**src/rtl/multiword_add_seq_pkg.sv**
```systemverilog
// Shared constants for the sequential multi-word adder: word width, counter width
// and FSM state encoding.
package multiword_add_seq_pkg;

  localparam int WORD_W = 16;
  localparam int CNT_W  = 4;

  localparam logic [1:0] S_IDLE = 2'd0;
  localparam logic [1:0] S_RUN  = 2'd1;
  localparam logic [1:0] S_DONE = 2'd2;

endpackage

```
**src/rtl/fullAdder_16bit.sv**
```systemverilog
// 16-bit adder with carry-in. Reports the carry-out, the result sign and two's-complement overflow.
// Purely combinational, with no backpressure.
module fullAdder_16bit (
  input  logic [15:0] A,
  input  logic [15:0] B,
  input  logic        Cin,
  output logic [15:0] Z,
  output logic        Carry,
  output logic        Sign,
  output logic        Overflow
);

  assign {Carry, Z} = {1'b0, A} + {1'b0, B} + {16'd0, Cin};
  assign Sign       = Z[15];
  assign Overflow   = (A[15] == B[15]) && (Z[15] != A[15]);

endmodule

```
**src/rtl/multiword_add_seq.sv**
```systemverilog
// Adds two NWORDS x 16-bit operands one word per accept, least-significant word first.
// Latency is one cycle per word. A stalled output holds and drops in_ready. Whole-result flags are registered on the last handshake.
module multiword_add_seq
  import multiword_add_seq_pkg::*;
#(
  parameter int NWORDS = 4
) (
  input  logic              clk,
  input  logic              rst,
  input  logic              start,
  input  logic              cin_init,
  input  logic              in_valid,
  output logic              in_ready,
  input  logic [WORD_W-1:0] a_word,
  input  logic [WORD_W-1:0] b_word,
  output logic [WORD_W-1:0] sum_word,
  output logic              out_valid,
  input  logic              out_ready,
  output logic              last,
  output logic              busy,
  output logic              done,
  output logic              sign,
  output logic              zero,
  output logic              carry,
  output logic              parity,
  output logic              overflow
);

  localparam logic [CNT_W-1:0] NW_C   = CNT_W'(NWORDS);
  localparam logic [CNT_W-1:0] LAST_C = CNT_W'(NWORDS - 1);

  logic [1:0]        state_q, state_d;
  logic [CNT_W-1:0]  cnt_q, cnt_d;
  logic              cy_q, cy_d;
  logic              zacc_q, zacc_d;
  logic              pacc_q, pacc_d;
  logic [WORD_W-1:0] sum_q, sum_d;
  logic              ov_q, ov_d;
  logic              last_q, last_d;
  logic              ms_sign_q, ms_sign_d;
  logic              ms_ovf_q, ms_ovf_d;
  logic              f_sign_q, f_sign_d;
  logic              f_zero_q, f_zero_d;
  logic              f_carry_q, f_carry_d;
  logic              f_parity_q, f_parity_d;
  logic              f_ovf_q, f_ovf_d;

  logic [WORD_W-1:0] add_z;
  logic              add_cy, add_sign, add_ovf;
  logic              in_ready_c, accept, hshake;

  fullAdder_16bit u_add (
    .A        (a_word),
    .B        (b_word),
    .Cin      (cy_q),
    .Z        (add_z),
    .Carry    (add_cy),
    .Sign     (add_sign),
    .Overflow (add_ovf)
  );

  always_comb begin
    state_d    = state_q;
    cnt_d      = cnt_q;
    cy_d       = cy_q;
    zacc_d     = zacc_q;
    pacc_d     = pacc_q;
    sum_d      = sum_q;
    ov_d       = ov_q;
    last_d     = last_q;
    ms_sign_d  = ms_sign_q;
    ms_ovf_d   = ms_ovf_q;
    f_sign_d   = f_sign_q;
    f_zero_d   = f_zero_q;
    f_carry_d  = f_carry_q;
    f_parity_d = f_parity_q;
    f_ovf_d    = f_ovf_q;

    in_ready_c = (state_q == S_RUN) && (cnt_q < NW_C) && (!ov_q || out_ready);
    accept     = in_valid && in_ready_c;
    hshake     = ov_q && out_ready;

    case (state_q)
      S_IDLE: begin
        if (start) begin
          state_d = S_RUN;
          cy_d    = cin_init;
          cnt_d   = '0;
          zacc_d  = 1'b1;
          pacc_d  = 1'b0;
        end
      end
      S_RUN: begin
        if (accept) begin
          sum_d  = add_z;
          ov_d   = 1'b1;
          last_d = (cnt_q == LAST_C);
          cy_d   = add_cy;
          cnt_d  = cnt_q + CNT_W'(1);
          zacc_d = zacc_q && (add_z == '0);
          pacc_d = pacc_q ^ (^add_z);
          // MS-word flags are captured at accept time; carry_q keeps the final carry-out.
          if (cnt_q == LAST_C) begin
            ms_sign_d = add_sign;
            ms_ovf_d  = add_ovf;
          end
        end else if (hshake) begin
          ov_d   = 1'b0;
          last_d = 1'b0;
        end
        if (hshake && last_q) begin
          state_d    = S_DONE;
          f_sign_d   = ms_sign_q;
          f_zero_d   = zacc_q;
          f_carry_d  = cy_q;
          f_parity_d = pacc_q;
          f_ovf_d    = ms_ovf_q;
        end
      end
      S_DONE:  state_d = S_IDLE;
      default: state_d = S_IDLE;
    endcase
  end

  always_ff @(posedge clk or posedge rst) begin
    if (rst) begin
      state_q    <= S_IDLE;
      cnt_q      <= '0;
      cy_q       <= 1'b0;
      zacc_q     <= 1'b1;
      pacc_q     <= 1'b0;
      sum_q      <= '0;
      ov_q       <= 1'b0;
      last_q     <= 1'b0;
      ms_sign_q  <= 1'b0;
      ms_ovf_q   <= 1'b0;
      f_sign_q   <= 1'b0;
      f_zero_q   <= 1'b1;
      f_carry_q  <= 1'b0;
      f_parity_q <= 1'b0;
      f_ovf_q    <= 1'b0;
    end else begin
      state_q    <= state_d;
      cnt_q      <= cnt_d;
      cy_q       <= cy_d;
      zacc_q     <= zacc_d;
      pacc_q     <= pacc_d;
      sum_q      <= sum_d;
      ov_q       <= ov_d;
      last_q     <= last_d;
      ms_sign_q  <= ms_sign_d;
      ms_ovf_q   <= ms_ovf_d;
      f_sign_q   <= f_sign_d;
      f_zero_q   <= f_zero_d;
      f_carry_q  <= f_carry_d;
      f_parity_q <= f_parity_d;
      f_ovf_q    <= f_ovf_d;
    end
  end

  assign in_ready  = in_ready_c;
  assign sum_word  = sum_q;
  assign out_valid = ov_q;
  assign last      = last_q;
  assign busy      = (state_q != S_IDLE);
  assign done      = (state_q == S_DONE);
  assign sign      = f_sign_q;
  assign zero      = f_zero_q;
  assign carry     = f_carry_q;
  assign parity    = f_parity_q;
  assign overflow  = f_ovf_q;

endmodule

```
**config.mk**
```make
export PLATFORM = asap7
export DESIGN_NAME = multiword_add_seq
export DESIGN_NICKNAME = d
export VERILOG_FILES = /design/src/rtl/multiword_add_seq_pkg.sv /design/src/rtl/fullAdder_16bit.sv /design/src/rtl/multiword_add_seq.sv
export SDC_FILE = /design/constraint.sdc
export NUM_CORES = 1
export LEC_CHECK = 0
export ABC_AREA = 1
export BUFFER_PORTS_ARGS = -buffer_cell BUFx2_ASAP7_75t_R
export CAP_MARGIN = 25
export CORE_MARGIN = 1.5
export CORE_UTILIZATION = 50
export CORNER = TC
export CTS_CLUSTER_SIZE = 25
export DETAILED_ROUTE_END_ITERATION = 10
export MAX_ROUTING_LAYER = M5
export PLACE_DENSITY_LB_ADDON = 0.15
export SYNTH_ARGS = -nofsm -noshare
export SYNTH_HDL_FRONTEND = slang
export SYNTH_SLANG_ARGS = --single-unit
```
**constraint.sdc**
```tcl
# times in ps, capacitances in fF
create_clock -name clk -period 956 [get_ports clk]
set_input_delay 47.8 -clock clk [delete_from_list [all_inputs] [get_ports clk]]
set_output_delay 47.8 -clock clk [all_outputs]
set_load 3 [all_outputs]
```
==> results.py, run 1 <==
metrics = {
    "timing": {
        "worst_pin_slew_ps": 118,
        "grt_setup_unrepaired": "false",
        "min_period_ps": 513,
        "max_freq_mhz": 1950,
        "setup_viol": 0,
        "skew_ps": 5.75,
        "slew_viol_final": 0,
        "finalWorstSetupSlack_ps": 443,
        "fin_setup_tns_ps": 0,
        "relSlewSlack_pct": 63.0,
        "timing.hold.ws_ps": 12.1,
        "min_period_over_period_pct": 53.7,
        "hold_violations": 0,
    },
    "clock_tree": {
        "post_cts_resized": 0,
        "clockRootBuffer": "BUFx2",
        "cts_tree": "built",
        "worstSkewPairLatency_ps": 53,
        "cts_made_buffers": 5,
        "h-tree-depth": 2,
        "post-cts-setup-buffers": 0,
        "cts_max_path_buffers": 2,
        "hold_buffers": 0,
        "clkTransAtPathRegs_ps": 34,
        "cts_sinks": 34,
    },
    "synthesis": {
        "synth-async-reset-ratio_pct": 100,
        "seq_area_frac_synth_pct": 23.4,
        "synthFlopType": "DFFASRHQNx1",
        "netlist_area_sq_um": 55.0,
        "synth_seq_cells": 34,
        "netlist_instances": 454,
        "synth_top_cell_area_share_pct": 23.4,
        "synthDistinctLibCells": 29,
        "synthTopCellsByArea": "DFFASRHQNx1 23%, NOR2x1 10%, OAI21x1 9.1%",
        "avgSynthCellArea_sq_um": 0.121,
        "synth_common_cells": "67 x INVx1, 64 x NOR2x1, 50 x NAND2x1, 43 x OAI21x1, 34 x DFFASRHQNx1",
        "yosys.area.top_type": "DFFASRHQNx1",
        "yosysMostFrequentCell": "INVx1",
        "yosysWarnings": 1,
    },
    "cells_and_area": {
        "finalNonFillerCells": 628,
        "fin_area_sq_um": 63.5,
        "final_net_count": 591,
        "fill_cells": 608,
        "utilization_pct": 59.4,
        "final_layout_size_suffix_gt1_share_pct": 29.7,
        "areaGrowthSynthToFinish_pct": 15.5,
        "antennaDiodeCount": 0,
    },
    "die": {
        "initial_utilization_pct": 51.4,
        "die_h_um": 13.5,
        "fp-row-count": 38,
        "ios": 64,
        "dieArea_sq_um": 182,
        "core-area_sq_um": 107,
        "die_w_um": 13.5,
    },
    "setup_path": {
        "crit_path_max_incr_delay_ps": 108,
        "cpMostUsedCell": "NOR2x1",
        "crit_path_end_kind": "flop",
        "slowest_stage": "FAx1",
        "path_cells": "FAx1 > FAx1 > XOR2x2 > XOR2x2 > INVx1 > AOI21x1 > NOR2x1 > INVx1 > NOR2x1 > OAI21x1 > AOI21x1 > NOR2x1 > AND2x2 > OAI21x1",
        "crit_type": "flop to flop",
        "critical_path_required_ps": 991,
        "r2r-start": "cy_q",
        "arrival_ps": 548,
        "critPathMaxFanout": 4,
        "startpoint_type": "flop",
        "cp-startpoint": "cy_q",
        "cpLargestDelayFamily": "adder cells",
        "crit_buf_inv": 2,
    },
    "pwr": {
        "leakagePower_nw": 40.8,
        "ir_worst_vdd_mv": 2.20,
        "power_mw": 0.297,
        "power_density_nw_per_um2": 4680,
    },
    "placement": {
        "portBuffers": 63,
        "placed_area_sq_um": 62.7,
        "placed_cells": 620,
        "globalplace.congestion": 0.580,
        "post-dp-hpwl_um": 940,
        "dp_slack_ps": 442,
    },
    "routing": {
        "remaining_drc_errors": 0,
        "wl_per_cell_um": 1.67,
        "num_vias": 3921,
        "drt_wl_total_mm": 1.05,
        "firstDrtPassIters": 3,
        "first_iter_violations": 34,
        "vias_per_cell": 6.24,
        "drtAntennaViolNets": 0,
    },
    "global_route": {
        "m3_usage_pct": 14.1,
        "use_m2_pct": 17.4,
        "grt_overflow": 0,
        "grt_start_max_net_pins": 35,
        "grt_pass1_wl_mm": 1.72,
        "grt_most_used_layer": "M2",
        "grt_usage_pct": 9.35,
        "grt_use_m4_pct": 1.22,
        "first_global_vias": 3797,
    },
    "status": {
        "status": "completed",
    },
    "worst_hold_path": {
        "holdCritPathClass": "input port to flop",
        "hp-start": "cin_init",
    },
    "job": {
        "drv_cap": 0,
    },
}
## kinds of logic after synthesis
family                   Yosys count  share of synthesized area [%]
AND/OR/NAND/NOR                  178                           32.6
AO/OA/AOI/OAI                    117                           23.3
buffers and inverters             78                           6.95
XOR/XNOR                          43                           12.6
flip-flops                        34                           23.4
adder cells (fa/ha/maj)            3                          0.981
other                              1                         0.0796
## worst paths after layout
path | depth (start not counted) | end | slack (ps)
max | 14 | pacc_q | 443
min | 3 | cy_q | 12
max reg2reg | 14 | pacc_q | 443
min reg2reg | 1 | cnt_q[2] | 57
max in group asynchronous | 3 | zacc_q | 869
min in group asynchronous | 3 | sum_word[12] | 22
## sequential cells by signal (all words and copies together), names as in the netlist
signal	cells
zero	1
sum_word	16
sign	1
state_q	2
pacc_q	1
carry	1
ms_sign_q	1
parity	1
ms_ovf_q	1
out_valid	1
overflow	1
zacc_q	1
cy_q	1
cnt_q	4
last	1
## worst min-delay path, cell delays in order
cell,delay (ps)
BUFx2,16
OAI21x1,11
OAI22x1,9
## metal layers
metal | vias to the layer above | routed length, um
M2 | 2116 | 447
M6 | 0 | 0
M3 | 185 | 489
M7 | - | 0
M5 | 0 | 43
M1 | 1590 | -
M4 | 30 | 67
## report_power, final
part,internal (mW),switching [mW],leakage [nW],total [mW]
clock network,0.0137,0.0148,0.989,0.0284
registers,0.0679,0.00963,5.77,0.0776
logic,0.0788,0.112,34.0,0.191
## cell usage in the layout, fill, tap and decap left out, types with 3 or more instances in the layout
cell type,n
OA21x2,7
OAI21x1,43
INVx1,67
BUFx2,68
NAND3x1,11
OR3x1,3
NAND2x2,16
INVx2,4
NOR2x2,5
XOR2x2,27
TIEHIx1,34
XNOR2x2,14
OAI22x1,3
AO21x1,30
AND3x1,8
DFFASRHQNx1,34
AOI21x1,31
NAND2x1,50
AND2x2,15
NOR2x1,64
NOR3x1,3
## layout make-up
cell class	count	area, sq um	area share, %
well taps	76	2.22	3.49
repair buffers	64	4.68	7.37
tie cells	34	1.49	2.34
multi-input cells	341	38.2	60.2
clock inverters	1	0.0875	0.138
flip-flops and latches	34	12.9	20.3
inverters	71	3.16	4.98
clock buffers	7	0.744	1.17
Note: power is estimated with default switching activity, not from simulation.
==> run 2, diff against run 1 <==
==> constraint.sdc (replaced) <==
# times in ps, capacitances in fF
create_clock -name clk -period 525 [get_ports clk]
set_input_delay 26.25 -clock clk [delete_from_list [all_inputs] [get_ports clk]]
set_output_delay 26.25 -clock clk [all_outputs]
set_load 3 [all_outputs]
==> run 2 against run 1 <==
Compared with the run above: sequential share of layout area is essentially flat; final cell count increased by 0.48%; largest cell class unchanged; global-route usage is essentially flat; setup slack got worse by 400 ps; die area did not move; routed wire length barely moved; utilization hardly changed; cell area about the same; clock skew is 0.33 ps higher; largest power group unchanged.
==> results.py, run 2 (synthesis gave the netlist of run 1 again) <==
metrics = {
    "routing": {
        "vias_per_cell": 6.12,
        "wl_m3_um": 493,
        "wl_per_cell_um": 1.66,
        "m2_length_um": 461,
        "firstDrtPassIters": 4,
        "wl_m4_um": 52,
        "num_vias": 3863,
        "drt_wl_total_mm": 1.05,
        "remaining_drc_errors": 0,
        "drtAntennaViolNets": 0,
        "first_iter_violations": 60,
    },
    "clock_tree": {
        "clockRootBuffer": "BUFx2",
        "cts_sinks": 34,
        "clkTransAtPathRegs_ps": 38,
        "post-cts-setup-buffers": 0,
        "cts_made_buffers": 5,
        "h-tree-depth": 2,
        "hold_buffers": 2,
        "worstSkewPairLatency_ps": 54,
        "cts_tree": "built",
        "cts_max_path_buffers": 2,
        "post_cts_resized": 0,
    },
    "die": {
        "initial_utilization_pct": 51.4,
        "ios": 64,
        "dieArea_sq_um": 182,
        "die_h_um": 13.5,
        "die_w_um": 13.5,
        "core-area_sq_um": 107,
        "fp-row-count": 38,
    },
    "cells_and_area": {
        "areaGrowthSynthToFinish_pct": 15.5,
        "final_net_count": 594,
        "antennaDiodeCount": 0,
        "finalNonFillerCells": 631,
        "final_layout_size_suffix_gt1_share_pct": 30.1,
        "largest_reg_flops": 16,
        "fin_area_sq_um": 63.5,
        "layout_commonest_cell": "BUFx2",
        "most-common-layout-cells": "70 x BUFx2, 67 x INVx1, 64 x NOR2x1, 50 x NAND2x1, 43 x OAI21x1",
    },
    "worst_hold_path": {
        "whs_path_depth": 3,
        "holdCritPathClass": "input port to flop",
    },
    "timing": {
        "hold_violations": 0,
        "max_freq_mhz": 2060,
        "slew_viol_final": 0,
        "skew_ps": 6.08,
        "fin_setup_tns_ps": 0,
        "relSlewSlack_pct": 50.6,
        "min_period_ps": 486,
        "worst_pin_slew_ps": 158,
        "setup_viol": 0,
        "grt_setup_unrepaired": "false",
        "min_period_over_period_pct": 92.6,
    },
    "setup_path": {
        "critical_path_required_ps": 559,
        "crit_type": "flop to flop",
        "reg2reg_depth": 14,
        "arrival_ps": 520,
        "startpoint_type": "flop",
        "crit_path_end_kind": "flop",
        "critPathMaxFanout": 3,
        "r2r_slack_ps": 39,
    },
    "placement": {
        "placed_area_sq_um": 62.7,
        "portBuffers": 63,
        "post-dp-hpwl_um": 944,
        "placed_cells": 621,
        "globalplace.congestion": 0.576,
    },
    "pwr": {
        "ir_worst_vdd_mv": 3.81,
        "leakagePower_nw": 40.7,
        "power_density_nw_per_um2": 8370,
    },
    "job": {
        "drv_cap": 0,
    },
    "global_route": {
        "grt_pass1_wl_mm": 1.73,
        "grt_overflow": 0,
        "grt_start_max_net_pins": 28,
        "first_global_vias": 3716,
        "grt_usage_pct": 9.35,
    },
    "status": {
        "status": "completed",
    },
}
-- run 2: cell count changes in the layout (fill, tap and decap cells not counted) --
cell    delta
BUFx3      +1
INVx5      +1
BUFx8      -1
BUFx10     -1
INVx4      -1
BUFx2      +2
INVx3      +2
-- run 2: worst max-delay path: stages (launching register included) --
cell and delay [ps]:
DFFASRHQNx1 80, FAx1 43, FAx1 99, XOR2x2 53, XOR2x2 29, INVx1 12
AOI21x1 10, NOR2x1 20, INVx1 20, NOR2x1 20, OAI21x1 14, AOI21x1 15
NOR2x1 15, AND2x2 24, OAI21x1 12
-- run 2: area by class of cell --
type                    count  area [sq um]
inverters                  71          3.16
clock buffers               5         0.365
clock inverters             3         0.248
tie cells                  34          1.49
fillers                   621          43.4
multi-input cells         341          38.2
flip-flops and latches     34          12.9
well taps                  76          2.22
repair buffers             67          4.91
-- run 2: per-stage QoR --
stage | utilization, % | total power, mW | hold WS [ps] | setup slack, ps
2_1_floorplan | - | 0.431 | 33.2 | 43.1
3_5_place_dp | 58.7 | 0.495 | 53.2 | 40.9
4_1_cts | 59.4 | 0.535 | 1.00 | 38.3
5_1_grt | 59.4 | 0.553 | 1.05 | 21.1
6_report | 59.4 | 0.531 | 2.22 | 39.0
3_3_place_gp | 58.7 | 0.489 | 53.0 | 59.4
-- run 2: path summary, 6_finish.rpt --
kind	startpoint	endpoint
worst min-delay path	in_valid	sum_word[0]
worst min register to register	cnt_q[2]	cnt_q[2]
max in group asynchronous	rst	sum_word[15]
min in group asynchronous	rst	cnt_q[3]
worst max-delay path	cy_q	pacc_q
worst max register to register	cy_q	pacc_q
-- run 2: report_power, final --
group          internal, mW  switching (mW)  total, mW
clock                0.0125          0.0288     0.0413
combinational         0.144           0.205      0.349
sequential            0.124          0.0174      0.141
-- run 2: layer usage --
layer / vias to the layer above / part of all wire [%] / global-route usage, %
M3: 140 / 47 / 13.9
M2: 2099 / 44 / 18.0
M6: 0 / 0 / -
M4: 28 / 5.0 / 0.962
M5: 0 / 3.8 / 2.02
M1: 1596 / - / -
M7: - / 0 / -
==> run 3, diff against run 2 <==
--- a/config.mk
+++ b/config.mk
@@ -13,8 +13,11 @@
 export CORNER = TC
 export CTS_CLUSTER_SIZE = 25
 export DETAILED_ROUTE_END_ITERATION = 10
+export GPL_TIMING_DRIVEN = 0
 export MAX_ROUTING_LAYER = M5
 export PLACE_DENSITY_LB_ADDON = 0.15
 export SYNTH_ARGS = -nofsm -noshare
 export SYNTH_HDL_FRONTEND = slang
+export SYNTH_HIERARCHICAL = 1
+export SYNTH_MINIMUM_KEEP_SIZE = 0
 export SYNTH_SLANG_ARGS = --single-unit
==> run 3 against run 2 <==
Compared with the run above: combinational power shrank 8.3%; synthesized cell count shrank 24%; register-to-register slack lost 13 ps; maximum frequency shrank 2.6%; power shrank 3.9%; first-iteration DRC count shrank 62%; global-route usage shrank 1.6 points; clock-buffer cell count grew 2; critical endpoint unchanged; largest power group unchanged.
==> results.py, run 3 <==
metrics = {
    "status": {
        "status": "completed",
    },
    "timing": {
        "grt_setup_unrepaired": "false",
        "slew_viol_final": 0,
        "hold_violations": 0,
        "max_freq_mhz": 2000,
        "min_period_ps": 499,
        "skew_ps": 4.48,
        "fin_setup_tns_ps": 0,
        "timing.hold.ws_ps": 8.71,
        "worst_pin_slew_ps": 287,
        "min_period_over_period_pct": 95.1,
        "setup_viol": 0,
        "relSlewSlack_pct": 10.4,
    },
    "global_route": {
        "first_global_vias": 2962,
        "grt_overflow": 0,
        "grt_start_max_net_pins": 35,
        "grt_usage_pct": 7.79,
        "grt_pass1_wl_mm": 1.22,
    },
    "placement": {
        "globalplace.congestion": 0.585,
        "portBuffers": 63,
        "post-dp-hpwl_um": 647,
    },
    "setup_path": {
        "crit_path_max_incr_delay_ps": 60,
        "arrival_ps": 534,
        "startpoint_type": "flop",
        "path_cells": "INVx1 > FAx1 > INVx1 > FAx1 > NOR2x1 > AO21x1 > NAND3x1 > NAND2x2 > XOR2x1 > XOR2x1 > XOR2x2 > XOR2x1 > INVx1 > NAND2x1 > NAND2x1 > AND2x2 > NOR2x2",
        "slowest_stage": "DFFASRHQNx1",
        "critPathMaxFanout": 3,
        "critical_path_required_ps": 560,
        "crit_path_end_kind": "flop",
        "crit_type": "flop to flop",
    },
    "synthesis": {
        "avgSynthCellArea_sq_um": 0.126,
        "netlist_area_sq_um": 43.6,
        "synth_top_cell_area_share_pct": 29.6,
        "synthDistinctLibCells": 31,
        "yosysWarnings": 33,
        "synth_common_cells": "58 x INVx1, 41 x NOR2x1, 36 x AO21x1, 34 x DFFASRHQNx1, 22 x AOI21x1",
        "yosysMostFrequentCell": "INVx1",
        "netlist_instances": 346,
        "synth-async-reset-ratio_pct": 100,
        "synth_seq_cells": 34,
        "synthTopCellsByArea": "DFFASRHQNx1 30%, NOR2x1 8.2%, AO21x1 7.2%",
        "seq_area_frac_synth_pct": 29.6,
        "yosys.area.top_type": "DFFASRHQNx1",
        "synthFlopType": "DFFASRHQNx1",
    },
    "clock_tree": {
        "clkTransAtPathRegs_ps": 32,
        "hold_buffers": 0,
        "cts_sinks": 34,
        "post_cts_resized": 0,
        "worstSkewPairLatency_ps": 51,
        "cts_made_buffers": 5,
        "cts_tree": "built",
        "cts_max_path_buffers": 2,
        "h-tree-depth": 2,
        "post-cts-setup-buffers": 0,
        "clockRootBuffer": "BUFx2",
    },
    "routing": {
        "vias_per_cell": 5.57,
        "wl_m3_um": 339,
        "firstDrtPassIters": 2,
        "num_vias": 2887,
        "drt_wl_total_um": 706,
        "remaining_drc_errors": 0,
        "wl_m4_um": 35,
        "m2_length_um": 290,
        "wl_per_cell_um": 1.36,
        "drtAntennaViolNets": 0,
        "first_iter_violations": 23,
    },
    "die": {
        "core-area_sq_um": 85.3,
        "initial_utilization_pct": 51.1,
        "die_h_um": 12.3,
        "dieArea_sq_um": 152,
        "die_w_um": 12.3,
        "ios": 64,
        "fp-row-count": 34,
    },
    "cells_and_area": {
        "layout_commonest_cell": "BUFx2",
        "most-common-layout-cells": "71 x BUFx2, 58 x INVx1, 41 x NOR2x1, 36 x AO21x1",
        "areaGrowthSynthToFinish_pct": 20.3,
        "final_layout_size_suffix_gt1_share_pct": 32.4,
        "largest_reg_flops": 16,
        "final_net_count": 489,
        "antennaDiodeCount": 0,
    },
    "pwr": {
        "ir_worst_vdd_mv": 3.04,
        "leakagePower_nw": 34.3,
        "power_density_nw_per_um2": 9740,
    },
    "worst_hold_path": {
        "holdCritPathClass": "input port to flop",
    },
    "job": {
        "drv_cap": 0,
    },
}
[run 3: changes by cell type in the layout (fill, tap and decap cells not counted), sizes merged, moves of 3 or more]
cell / previous run / this run
OAI22: 3 / 0
AOI21: 31 / 22
NOR2: 69 / 47
NOR3: 3 / 0
NAND3: 11 / 4
OA21: 7 / 3
OAI21: 43 / 14
NAND2: 66 / 31
AND3: 8 / 14
INV: 74 / 69
BUF: 72 / 76
AO21: 30 / 37
[run 3: area by class of cell]
class | count | area, sq um
Fill cell | 510 | 32.8
Multi-Input combinational cell | 237 | 26.9
Clock inverter | 1 | 0.0875
Inverter | 68 | 3.27
Tap cell | 68 | 1.98
Buffer | 6 | 0.481
Sequential cell | 34 | 12.9
Timing Repair Buffer | 63 | 4.59
Tie cell | 34 | 1.49
Clock buffer | 7 | 0.744
[run 3: path summary, 6_finish.rpt]
path                                start          end  slack (ps)  cells after the start
worst min-delay path            out_ready   state_q[0]           9                      3
min in group asynchronous             rst  sum_word[7]          39                      2
worst max register to register       cy_q       pacc_q          26                     17
worst min register to register   ms_ovf_q     overflow          66                      2
max in group asynchronous             rst         zero         375                      2
worst max-delay path                 cy_q       pacc_q          26                     17
[run 3: report_power, final]
| group | switching [mW] | internal (mW) |
|---|---|---|
| clock network | 0.0260 | 0.0249 |
| logic | 0.178 | 0.143 |
| registers | 0.0154 | 0.124 |
| total | 0.219 | 0.292 |
[run 3: critical path, delay by kind of cell (launching register included)]
| family | cells | cell delay (ps) |
|---|---|---|
| DFF | 1 | 60 |
| buffers and inverters | 3 | 55 |
| and+or+nand+nor | 7 | 123 |
| adders and majority gates | 2 | 86 |
| xor gates and xnor gates | 4 | 123 |
| AOI/OAI and AO/OA | 1 | 34 |
[run 3: logic make-up (layout without fill, tap and decap cells)]
family | count (synthesis) | after routing | share of synthesized area (%)
simple gates | 116 | 116 | 26.6
compound gates | 78 | 78 | 18.5
buf+inv | 74 | 145 | 8.60
xor+xnor | 41 | 41 | 15.7
flops | 34 | 34 | 29.6
fa+ha+maj | 2 | 2 | 0.937
other cells | 1 | 34 | 0.100
[run 3: layer usage]
metal,part of all wire [%],global-route usage (%),up-vias
M7,0,-,-
M6,0,-,0
M5,5.7,2.11,0
M4,5.0,1.16,37
M3,48,12.5,110
M2,41,13.3,1533
M1,-,-,1207
[run 3: stage by stage]
| step | std cells | util [%] | instance area [sq um] | power, mW | setup WS (ps) |
|---|---|---|---|---|---|
| final | 518 | 61.5 | 52.4 | 0.511 | 25.8 |
| after CTS | 518 | 61.5 | 52.4 | 0.515 | 23.4 |
| after detailed placement | 510 | 60.5 | 51.6 | 0.466 | 29.8 |
| after floorplan | 379 | - | 45.0 | 0.405 | 59.5 |
| after global placement | 510 | 60.5 | 51.6 | 0.462 | 33.7 |
| after global routing | 518 | 61.5 | 52.4 | 0.533 | 7.55 |
